`src/rtl/alu_seq.sv`:
```
// Registered multi-cycle ALU with valid/ready handshakes on both sides; shifts run one bit per cycle.
// Optional unsigned shift-add multiplier on operator 4'b1000 when ALU_MUL_EN is defined.
module alu_seq #(
    parameter int unsigned WIDTH = 8
) (
    input  logic             clk,
    input  logic             rst_n,
    input  logic             in_valid,
    output logic             in_ready,
    input  logic [WIDTH-1:0] op1,
    input  logic [WIDTH-1:0] op2,
    input  logic [3:0]       operator,
    output logic             out_valid,
    input  logic             out_ready,
    output logic [WIDTH-1:0] res,
    output logic             s_flag,
    output logic             c_flag,
    output logic             z_flag,
    output logic             ov_flag,
    output logic             busy
);

    localparam int unsigned SHW = (WIDTH > 1) ? $clog2(WIDTH) : 1;
    localparam int unsigned CW  = SHW + 1;

    localparam logic [3:0] OP_ADD = 4'b0000;
    localparam logic [3:0] OP_SUB = 4'b0001;
    localparam logic [3:0] OP_AND = 4'b0010;
    localparam logic [3:0] OP_OR  = 4'b0011;
    localparam logic [3:0] OP_XOR = 4'b0100;
    localparam logic [3:0] OP_NOT = 4'b0101;
    localparam logic [3:0] OP_LSL = 4'b0110;
    localparam logic [3:0] OP_LSR = 4'b0111;
`ifdef ALU_MUL_EN
    localparam logic [3:0] OP_MUL = 4'b1000;
`endif

    typedef enum logic [1:0] {
        S_IDLE = 2'b00,
        S_EXEC = 2'b01,
        S_DONE = 2'b10
    } state_t;

    state_t           r_state;
    state_t           w_state_nx;

    logic [WIDTH-1:0] r_res;
    logic             r_s;
    logic             r_c;
    logic             r_z;
    logic             r_ov;
    logic [3:0]       r_opc;
    logic [CW-1:0]    r_cnt;

    logic             w_accept;
    logic             w_multi;
    logic [SHW-1:0]   w_amt;
    logic [WIDTH:0]   w_add;
    logic [WIDTH:0]   w_sub;
    logic [WIDTH-1:0] w_res1;
    logic             w_c1;
    logic             w_ov1;
    logic [WIDTH-1:0] w_ex_res;
    logic             w_ex_c;
    logic             w_ex_ov;

`ifdef ALU_MUL_EN
    logic [2*WIDTH-1:0] r_prod;
    logic [WIDTH-1:0]   r_mcand;
    logic [WIDTH:0]     w_sum;
    logic [2*WIDTH-1:0] w_prod_nx;
`endif

    assign in_ready  = (r_state == S_IDLE) | ((r_state == S_DONE) & out_ready);
    assign w_accept  = in_valid & in_ready;
    assign out_valid = (r_state == S_DONE);
    assign busy      = (r_state == S_EXEC);
    assign res       = r_res;
    assign s_flag    = r_s;
    assign c_flag    = r_c;
    assign z_flag    = r_z;
    assign ov_flag   = r_ov;

    // Single-cycle result from the live operands, and one step of the multi-cycle engine.
    always_comb begin
        w_amt    = op2[SHW-1:0];
        w_add    = {1'b0, op1} + {1'b0, op2};
        w_sub    = {1'b0, op1} - {1'b0, op2};
        w_res1   = '0;
        w_c1     = 1'b0;
        w_ov1    = 1'b0;
        w_multi  = 1'b0;
        w_ex_res = '0;
        w_ex_c   = 1'b0;
        w_ex_ov  = 1'b0;
`ifdef ALU_MUL_EN
        w_sum     = '0;
        w_prod_nx = '0;
`endif
        case (operator)
            OP_ADD: begin
                w_res1 = w_add[WIDTH-1:0];
                w_c1   = w_add[WIDTH];
                w_ov1  = (op1[WIDTH-1] == op2[WIDTH-1]) & (w_add[WIDTH-1] != op1[WIDTH-1]);
            end
            OP_SUB: begin
                w_res1 = w_sub[WIDTH-1:0];
                w_c1   = w_sub[WIDTH];
                w_ov1  = (op1[WIDTH-1] != op2[WIDTH-1]) & (w_sub[WIDTH-1] != op1[WIDTH-1]);
            end
            OP_AND: w_res1 = op1 & op2;
            OP_OR:  w_res1 = op1 | op2;
            OP_XOR: w_res1 = op1 ^ op2;
            OP_NOT: w_res1 = ~op1;
            // A zero shift amount completes immediately with the operand unchanged.
            OP_LSL, OP_LSR: begin
                w_res1  = op1;
                w_multi = (w_amt != '0);
            end
`ifdef ALU_MUL_EN
            OP_MUL: w_multi = 1'b1;
`endif
            default: w_res1 = '0;
        endcase

        case (r_opc)
            OP_LSL: begin
                w_ex_res = {r_res[WIDTH-2:0], 1'b0};
                w_ex_c   = r_res[WIDTH-1];
            end
            OP_LSR: begin
                w_ex_res = {1'b0, r_res[WIDTH-1:1]};
                w_ex_c   = r_res[0];
            end
`ifdef ALU_MUL_EN
            // Product register: {high, low/multiplier}; add multiplicand to high on LSB, shift right.
            OP_MUL: begin
                w_sum     = {1'b0, r_prod[2*WIDTH-1:WIDTH]} + (r_prod[0] ? {1'b0, r_mcand} : '0);
                w_prod_nx = {w_sum, r_prod[WIDTH-1:1]};
                w_ex_res  = w_prod_nx[WIDTH-1:0];
                w_ex_c    = |w_prod_nx[2*WIDTH-1:WIDTH];
                w_ex_ov   = |w_prod_nx[2*WIDTH-1:WIDTH];
            end
`endif
            default: w_ex_res = r_res;
        endcase
    end

    always_ff @(posedge clk or negedge rst_n) begin
        if (!rst_n) begin
            r_state <= S_IDLE;
        end else begin
            r_state <= w_state_nx;
        end
    end

    always_comb begin
        w_state_nx = r_state;
        case (r_state)
            S_IDLE: begin
                if (w_accept) begin
                    w_state_nx = w_multi ? S_EXEC : S_DONE;
                end
            end
            S_EXEC: begin
                if (r_cnt == CW'(1)) begin
                    w_state_nx = S_DONE;
                end
            end
            S_DONE: begin
                if (w_accept) begin
                    w_state_nx = w_multi ? S_EXEC : S_DONE;
                end else if (out_ready) begin
                    w_state_nx = S_IDLE;
                end
            end
            default: w_state_nx = S_IDLE;
        endcase
    end

    // Result/flag registers: loaded on accept, stepped in EXEC, held otherwise.
    always_ff @(posedge clk or negedge rst_n) begin
        if (!rst_n) begin
            r_res <= '0;
            r_s   <= 1'b0;
            r_c   <= 1'b0;
            r_z   <= 1'b0;
            r_ov  <= 1'b0;
            r_opc <= '0;
            r_cnt <= '0;
`ifdef ALU_MUL_EN
            r_prod  <= '0;
            r_mcand <= '0;
`endif
        end else if (w_accept) begin
            r_opc <= operator;
            r_res <= w_res1;
            r_c   <= w_c1;
            r_ov  <= w_ov1;
            r_s   <= w_res1[WIDTH-1];
            r_z   <= (w_res1 == '0);
            r_cnt <= CW'(w_amt);
`ifdef ALU_MUL_EN
            if (operator == OP_MUL) begin
                r_cnt   <= CW'(WIDTH);
                r_prod  <= {WIDTH'(0), op2};
                r_mcand <= op1;
            end
`endif
        end else if (r_state == S_EXEC) begin
            r_res <= w_ex_res;
            r_c   <= w_ex_c;
            r_ov  <= w_ex_ov;
            r_s   <= w_ex_res[WIDTH-1];
            r_z   <= (w_ex_res == '0);
            r_cnt <= r_cnt - CW'(1);
`ifdef ALU_MUL_EN
            r_prod <= w_prod_nx;
`endif
        end
    end

endmodule
```
`config.mk`:
```
export PLATFORM = asap7
export DESIGN_NAME = alu_seq
export DESIGN_NICKNAME = d
export VERILOG_FILES = /design/src/rtl/alu_seq.sv
export SDC_FILE = /design/constraint.sdc
export NUM_CORES = 1
export LEC_CHECK = 0
export BUFFER_PORTS_ARGS = -buffer_cell BUFx3_ASAP7_75t_R
export CAP_MARGIN = 10
export CORE_MARGIN = 1.5
export CORE_UTILIZATION = 60
export CORNER = WC
export CTS_BUF_LIST = BUFx4_ASAP7_75t_R
export CTS_CLUSTER_DIAMETER = 30
export CTS_CLUSTER_SIZE = 28
export DETAILED_ROUTE_END_ITERATION = 12
export PLACE_DENSITY = 0.83
export SETUP_SLACK_MARGIN = 30.0
export SLEW_MARGIN = 0
export SYNTH_ARGS = -nofsm -noshare
export SYNTH_HDL_FRONTEND = slang
export SYNTH_SLANG_ARGS = --single-unit
```
`constraint.sdc`:
```
# times in ps, capacitances in fF
create_clock -name clk -period 1290 [get_ports clk]
set_input_delay 258 -clock clk [delete_from_list [all_inputs] [get_ports clk]]
set_output_delay 258 -clock clk [all_outputs]
set_load 1 [all_outputs]
```
==> results of run 1 <==
## kinds of logic (layout without fill, tap and decap cells)
kind of cell             count (synthesis)  after routing  synth area share [%]
buffers and inverters                   69             85                  10.7
AND/OR/NAND/NOR                        102            102                  23.7
AO/OA/AOI/OAI                          125            125                  36.8
XOR/XNOR                                13             13                  5.28
other                                    1             21                 0.111
adder cells (fa/ha/maj)                  8              8                  3.21
flip-flops                              21             21                  20.2
## power groups by stage
stage	combinational, mW	clock [mW]	sequential [mW]
global placement	0.0334	0	0.0186
floorplan	0.0273	0	0.0182
CTS	0.0338	0.00885	0.0184
global route	0.0355	0.00931	0.0186
finish	0.0338	0.00888	0.0184
detailed placement	0.0337	0	0.0187
## worst paths after layout
kind	start	end	slack (ps)	depth (start not counted)
max reg2reg	r_opc[0]	z_flag	742	8
min	res[0]	res[0]	98	1
max in group asynchronous	rst_n	r_opc[2]	1076	1
max	op2[0]	z_flag	584	13
min in group asynchronous	rst_n	r_cnt[2]	182	1
min reg2reg	res[0]	res[0]	98	1
## worst reg2reg max path, stage by stage (launching register included)
cell and delay (ps):
DFFASRHQNx1 132, INVx1 91, NAND2x1 25, OA211x2 64, AOI21x1 27, AND4x1 52, AND5x1 64, AO21x1 32
AO31x2 37
## per-stage QoR
| step | utilization, % | setup WS, ps | cells |
|---|---|---|---|
| 6_report | 68.6 | 584 | 433 |
| 5_1_grt | 68.6 | 568 | 433 |
| 4_1_cts | 68.6 | 585 | 433 |
| 3_5_place_dp | 68.0 | 502 | 429 |
| 3_3_place_gp | 68.0 | 509 | 429 |
| 2_1_floorplan | - | 508 | 359 |
## cell type report
class / instances / area share (%)
multi-input combinational: 248 / 62.6
sequential: 21 / 18.3
timing repair buffer: 38 / 7.64
inverter: 43 / 4.55
tap: 58 / 3.88
tie: 21 / 2.11
clock buffer: 4 / 0.938
## flip-flops by register name, summed over array words and instances, names as in the netlist
| name | flops |
|---|---|
| res | 8 |
| r_opc | 4 |
| r_cnt | 4 |
| r_state | 2 |
| c_flag | 1 |
| z_flag | 1 |
| ov_flag | 1 |
## per-layer routing
metal,routed length [microns],track usage [%],part of all wire [%],vias up
M1,-,-,-,1263
M2,299,18.7,35,1794
M3,451,18.8,52,237
M4,91,1.10,11,19
M5,23,2.45,2.7,0
M6,0,0,0,0
M7,0,0,0,-
## layout by cell type, fill, tap and decap left out, types with 2 or more instances in the layout
cell type and count:
OR4x1 6, MAJx2 5, BUFx4 4, NAND3x1 2
OA22x2 3, FAx1 3, OR3x1 13, OA211x2 12
AO31x2 2, AO22x1 4, BUFx3 38, INVx1 40
AOI22x1 3, OR2x2 5, NAND2x1 26, DFFASRHQNx1 21
XNOR2x2 10, AOI21x1 8, OAI22x1 6, AND3x1 19
AND2x2 16, AND4x1 5, XOR2x2 3, TIEHIx1 21
AO32x1 7, NOR2x1 7, OA21x2 20, AO221x1 16
AO21x1 34, OAI21x1 7
==> results.toml, run 1 <==
[outcome]
outcome = "completed"

[placed_design]
gp_congestion = 0.564
placed_area_sq_um = 43.1
port-buffer-count = 38
dp_hpwl_microns = 704

[detailed_routing]
route.detailed.drc = 0
drt_wl_total_microns = 866
first_iter_violations = 160
dr.pass1.iters = 6
vias_per_cell = 7.65
wl_per_cell_microns = 2.00
vias = 3313
drtAntennaViolNets = 0

[cts]
cts-buffers-inserted = 3
holdBufCountCts = 0
clk_latency_ps = 75
ctsResizeCount = 0
cts_sinks = 21
cts_tree = "done"
clk_path_buf_depth = 2
cts-htree-levels = 1
postCtsSetupBuffers = 0
cts-root-buf = "BUFx4"
clkTransAtPathRegs_ps = 34

[power_and_ir_drop]
p_switching_mw = 0.0240
sw_frac_of_total_pct = 39.3
intPower_mw = 0.0367
clkPwrFrac_pct = 14.5
ir_worst_vdd_v = 0.000286
p_comb_share_pct = 55.3
p_seq_share_pct = 30.1
p_leak_nw = 427
power_mw = 0.0611
pwr_density_cell_nw_per_um2 = 1400

[sta]
slew_headroom_pct = 49.4
fin_skew_ps = 4.29
slew_violations = 0
setup_viol = 0
worstMarginPinSlew_ps = 162
hold_viol_final = 0
tns_ps = 0
whs_ps = 98.3
grt_setup_unrepaired = "false"
period_share_pct = 54.7
period_needed_ps = 706
timing.fmax_ghz = 1.42

[synth]
yosys-top-cells-count = "INVx1 (40), AO21x1 (34), NAND2x1 (26), BUFx2 (21), DFFASRHQNx1 (21)"
yosys.area.top_type = "DFFASRHQNx1"
syn_area_sq_um = 39.5
synth_most_common_cell = "INVx1"
synth_top_area_share_pct = 20.2
synth-seq-cells = 21
synthTopCellsByArea = "DFFASRHQNx1 (20%), AO21x1 (7.5%), AO221x1 (5.9%)"
async_reset_ff_share_pct = 100
syn_area_per_cell_sq_um = 0.117
synthDistinctLibCells = 41
yosysSeqAreaShare_pct = 20.2
synth_cells = 339
yosysWarnings = 1
ys.flop_type = "DFFASRHQNx1"

[grt]
grt_pass1_wl_mm = 1.41
grt_max_degree = 22
grt_overflow = 0
grt_pass1_vias = 3042
track_usage_pct = 8.56

[die]
initial_core_util_pct = 62.3
io_pins = 39
die_w_microns = 11.1
die_y_microns = 11.1
rows = 29
design.die.area_sq_um = 123
core_sq_um = 63.4

[cells_and_area]
multi_input_area_sq_um = 27.3
fill_cells = 354
final_area_sq_um = 43.5
drive_above_1_share_pct = 32.5
syn_to_final_growth_pct = 10.2
diodes = 0
register_area_sq_um = 7.96
nets = 403

[setup_path]
required_ps = 1339
arrival_ps = 755
crit_path_start_kind = "primary input"
critPathSlowestCell = "OA211x2"
crit_family = "compound AO/OA/AOI/OAI gates"
worst-setup-path-type = "primary input to flip-flop"
crit_chain = "BUFx3 -> AND2x2 -> FAx1 -> INVx1 -> FAx1 -> INVx1 -> AO21x1 -> AO221x1 -> OA211x2 -> XNOR2x2 -> AOI21x1 -> AND3x1 -> AO31x2"
crit_fanout = 8
critical_path.max_stage_delay_ps = 64
worst-path-buf-inv = 3
crit_path_end_kind = "flip-flop"

[job]
maxCapViolCount = 0

[min_path]
hold_path_class = "flip-flop to flip-flop"
Note: power is estimated with default switching activity, not from simulation.
==> run 2: changes to the inputs <==
clock period = 700 ps   (was 1290 ps; I/O delays follow)
==> run 2 against run 1 <==
Net effect:
- setup slack worse by 480 ps
- combinational power up 83%
- largest cell class unchanged
- highest routed layer unchanged
- global-route usage down 0.32 points
- core utilization barely moved
- sequential power increased by 84%
- non-clock buffer count rose by 1
- wire length fell by 1.2%
==> results.toml, run 2 (synthesized netlist as in run 1, its figures left out) <==
[placed_design]
placed_area_sq_um = 43.2
dp_hpwl_microns = 688
dp_cells = 430
gp_congestion = 0.581
port-buffer-count = 38

[die]
initial_core_util_pct = 62.3
core_sq_um = 63.4
die_y_microns = 11.1
io_pins = 39
rows = 29
die_w_microns = 11.1
design.die.area_sq_um = 123

[grt]
grt_max_degree = 22
grt_pass1_vias = 2974
grt_pass1_wl_mm = 1.38
grt_overflow = 0
track_usage_pct = 8.24

[cells_and_area]
stdcell_count = 434
register_area_sq_um = 7.96
largest_register_ffs = 8
final_area_sq_um = 43.6
diodes = 0
nets = 404
most-common-layout-cells = "INVx1 (40), BUFx3 (38), AO21x1 (34)"
drive_above_1_share_pct = 32.7
syn_to_final_growth_pct = 10.3
utilization_pct = 68.7
final_common_cell = "INVx1"
multi_input_area_sq_um = 27.3
fill_cells = 382

[cts]
ctsResizeCount = 0
cts-buffers-inserted = 3
holdBufCountCts = 0
cts-htree-levels = 1
cts_tree = "done"
clk_latency_ps = 75
clkTransAtPathRegs_ps = 33
cts-root-buf = "BUFx4"
clk_path_buf_depth = 2
cts_sinks = 21
postCtsSetupBuffers = 0

[sta]
tns_ps = 0
fin_skew_ps = 5.50
slew_headroom_pct = 51.8
period_share_pct = 84.7
timing.fmax_ghz = 1.69
slew_violations = 0
hold_viol_final = 0
worstMarginPinSlew_ps = 154
grt_setup_unrepaired = "false"
period_needed_ps = 593
setup_viol = 0

[setup_path]
required_ps = 746
crit_path_start_kind = "primary input"
crit_fanout = 5
rr_worst_depth = 8
crit_path_end_kind = "flip-flop"
arrival_ps = 639
worst-setup-path-type = "primary input to flip-flop"
timing.rr.start = "r_opc[0]"
r2r_slack_ps = 153
crit_end = "z_flag"
crit_path_start = "op1[0]"
r2r_end = "z_flag"

[detailed_routing]
route.detailed.drc = 0
vias_per_cell = 7.64
wl_per_cell_microns = 1.97
vias = 3315
wl_m3_microns = 442
drtAntennaViolNets = 0
drt_wl_total_microns = 856
first_iter_violations = 91
dr.pass1.iters = 4
route.layer.m2.wl_microns = 297
dr_wl_m4_microns = 91

[min_path]
hold_path_class = "primary input to asynchronous set/reset pin"

[power_and_ir_drop]
pwr_density_cell_nw_per_um2 = 2540
p_leak_nw = 427
ir_worst_vdd_v = 0.000726

[job]
maxCapViolCount = 0

[outcome]
outcome = "completed"
==> run 2: cell types whose count changed in the layout (fill, tap and decap cells not counted) <==
cell,previous run,this run
BUFx4,4,3
BUFx2,0,1
INVx2,1,2
==> run 2: worst min-delay path by stage <==
stage	start	end	slack, ps	cells after the start
global placement	res[0]	res[0]	96	1
CTS	rst_n	r_cnt[1]	67	1
global route	rst_n	res[0]	68	1
finish	rst_n	res[0]	65	1
detailed placement	res[0]	res[0]	97	1
floorplan	res[0]	res[0]	87	1
==> run 2: where the power goes <==
group	internal (mW)	switching, mW
Combinational	0.0310	0.0305
Sequential	0.0286	0.00516
Clock	0.00637	0.00853
==> run 2: layer usage <==
metal	track usage, %	vias to the layer above	share of wire, %
M5	2.25	0	2.9
M2	18.4	1769	35
M1	-	1266	-
M4	0.909	20	11
M3	18.0	260	52
M6	0	0	0
M7	0	-	0
==> run 2: cell type report <==
| cell class | instances | share of cell area [%] |
|---|---|---|
| tie cells | 21 | 2.11 |
| well taps | 58 | 3.88 |
| clock buffers | 3 | 0.703 |
| multi-input cells | 248 | 62.6 |
| clock inverters | 1 | 0.134 |
| inverters | 43 | 4.55 |
| repair buffers | 39 | 7.80 |
| flip-flops and latches | 21 | 18.3 |
==> run 2: critical path, cell delays in order <==
cell and delay [ps]:
BUFx3 28, AND2x2 38, FAx1 34, INVx1 33, FAx1 36, INVx1 29
AO21x1 41, AO221x1 43, OA211x2 64, XNOR2x2 45, AOI21x1 17, AND3x1 50
AO31x2 37
==> run 2: stage by stage <==
step                worst slack (ps)  hold slack [ps]  power (mW)
floorplan                       35.6             86.6      0.0835
CTS                              106             67.0       0.110
finish                           107             65.1       0.111
detailed placement              26.3             97.2      0.0959
global placement                42.1             96.0      0.0952
global route                    95.5             68.1       0.114
==> run 3: changes to the inputs <==
ABC_AREA = 1   (was default)
PLACE_DENSITY = 0.82   (was 0.83)
clock period = 580 ps   (was 700 ps; I/O delays follow)
==> run 3 against run 2 <==
Net effect:
- synthesized area rose by 8.3%
- synthesized cell count is 13% higher
- die area is 6.0% higher
- core utilization up 1.6 points
- total power increased by 98%
- clock power up 21%
- critical path type unchanged
==> results.toml, run 3 <==
[detailed_routing]
dr_wl_m4_microns = 80
drt_wl_total_microns = 857
vias = 3346
route.layer.m2.wl_microns = 319
drtAntennaViolNets = 0
wl_m3_microns = 435
dr.pass1.iters = 2
first_iter_violations = 75
route.detailed.drc = 0
vias_per_cell = 6.75
wl_per_cell_microns = 1.73

[placed_design]
dp_cells = 492
port-buffer-count = 38
placed_area_sq_um = 47.6
dp_hpwl_microns = 744
gp_congestion = 0.582

[grt]
track_usage_pct = 7.89
grt_max_degree = 22
grt_pass1_vias = 3072
grt_pass1_wl_mm = 1.41
grt_overflow = 0

[synth]
yosysWarnings = 1
ys.flop_type = "DFFASRHQNx1"
synth_top_area_share_pct = 18.6
synth-seq-cells = 21
synthTopCellsByArea = "DFFASRHQNx1 (19%), NOR2x1 (9.6%), NAND2x1 (9.4%)"
async_reset_ff_share_pct = 100
syn_area_per_cell_sq_um = 0.112
synthDistinctLibCells = 39
synth_most_common_cell = "INVx1"
yosys-top-cells-count = "INVx1 (64), NOR2x1 (47), NAND2x1 (46), OAI21x1 (31), AOI21x1 (22)"
syn_area_sq_um = 42.8
yosys.area.top_type = "DFFASRHQNx1"
yosysSeqAreaShare_pct = 18.6
synth_cells = 383

[cts]
cts-htree-levels = 1
holdBufCountCts = 0
postCtsSetupBuffers = 0
clk_path_buf_depth = 2
clkTransAtPathRegs_ps = 34
cts_sinks = 21
ctsResizeCount = 0
clk_latency_ps = 76
cts_tree = "done"
cts-buffers-inserted = 3
cts-root-buf = "BUFx4"

[setup_path]
crit_fanout = 6
crit_family = "compound AO/OA/AOI/OAI gates"
arrival_ps = 528
crit_chain = "BUFx3 -> AND2x2 -> FAx1 -> INVx1 -> FAx1 -> AOI21x1 -> OAI21x1 -> XOR2x2 -> AOI21x1 -> OAI21x1 -> NOR3x1 -> NAND2x1 -> AOI21x1"
required_ps = 628
timing.rr.start = "r_state[1]"
worst-setup-path-type = "primary input to flip-flop"
crit_path_start_kind = "primary input"
critical_path.max_stage_delay_ps = 51
critPathSlowestCell = "FAx1"
crit_path_end_kind = "flip-flop"
crit_path_start = "op2[0]"
crit_path_frequent_cell = "AOI21x1"
worst-path-buf-inv = 2

[sta]
hold_viol_final = 0
slew_headroom_pct = 54.0
fin_skew_ps = 4.52
worstMarginPinSlew_ps = 147
slew_violations = 0
period_needed_ps = 480
grt_setup_unrepaired = "false"
period_share_pct = 82.7
whs_ps = 40.0
timing.fmax_ghz = 2.08
setup_viol = 0
tns_ps = 0

[cells_and_area]
stdcell_count = 496
most-common-layout-cells = "INVx1 (64), NOR2x1 (47), NAND2x1 (46)"
final_common_cell = "INVx1"
diodes = 0
nets = 464
utilization_pct = 70.3
syn_to_final_growth_pct = 12.1
drive_above_1_share_pct = 23.2
final_area_sq_um = 48.0
largest_register_ffs = 8

[power_and_ir_drop]
p_leak_nw = 463
pwr_density_cell_nw_per_um2 = 4560
ir_worst_vdd_v = 0.00129

[die]
die_y_microns = 11.4
rows = 30
die_w_microns = 11.4
design.die.area_sq_um = 131
initial_core_util_pct = 62.7
core_sq_um = 68.2
io_pins = 39

[min_path]
hold_path_class = "primary input to asynchronous set/reset pin"

[outcome]
outcome = "completed"

[job]
maxCapViolCount = 0
run 3: changes by cell type in the layout (fill, tap and decap cells not counted), moves of 14 or more:
cell / before / now
NOR2x1: 7 / 47
INVx1: 40 / 64
OAI21x1: 7 / 31
NAND2x1: 26 / 46
AO21x1: 34 / 20
AOI21x1: 8 / 22
run 3: cell type report:
class	instances	area (sq um)
sequential	21	7.96
tie	21	0.919
clock buffer	3	0.306
multi-input combinational	277	30.1
clock inverter	1	0.0583
tap	60	1.75
fill	413	20.3
inverter	69	3.11
timing repair buffer	44	3.76
run 3: final timing paths:
path	endpoint	slack [ps]	depth (start not counted)
max in group asynchronous	r_cnt[3]	507	1
setup / recovery	z_flag	100	13
min in group clk	r_opc[2]	72	2
hold / removal	res[7]	40	1
setup reg to reg	res[0]	121	7
hold reg to reg	ov_flag	82	1
run 3: kinds of logic (layout without fill, tap and decap cells):
logic type / count (synthesis) / in the layout / share of synthesized area [%]
and+or+nand+nor: 155 / 155 / 35.7
AOI/OAI and AO/OA: 106 / 106 / 28.6
buffers and inverters: 84 / 117 / 10.9
DFF: 21 / 21 / 18.6
xor gates and xnor gates: 10 / 10 / 3.78
adders and majority gates: 6 / 6 / 2.35
other: 1 / 21 / 0.102
run 3: layer usage:
metal  global-route usage, %  vias up  part of all wire, %
M1                         -     1323                    -
M2                      18.1     1784                   37
M3                      16.6      209                   51
M4                      1.49       30                  9.3
M5                      1.82        0                  2.5
M6                         0        0                    0
M7                         0        -                    0
run 3: metrics by stage:
step | setup WS, ps | power [mW]
after floorplan | 77.2 | 0.171
after global placement | 24.5 | 0.199
after detailed placement | 17.9 | 0.201
after CTS | 100 | 0.218
after global routing | 80.7 | 0.226
final | 100 | 0.219
run 3: worst reg2reg max path: cells and delay by family (launching register included):
family / cells / stage delay (ps)
AOI/OAI and AO/OA: 1 / 26
buffers and inverters: 3 / 141
DFF: 1 / 122
and+or+nand+nor: 3 / 144
run 3: report_power, final:
part           switching (mW)  total (mW)  internal (mW)
registers              0.0110      0.0626         0.0515
clock network          0.0104      0.0181        0.00769
logic                  0.0757       0.138         0.0618
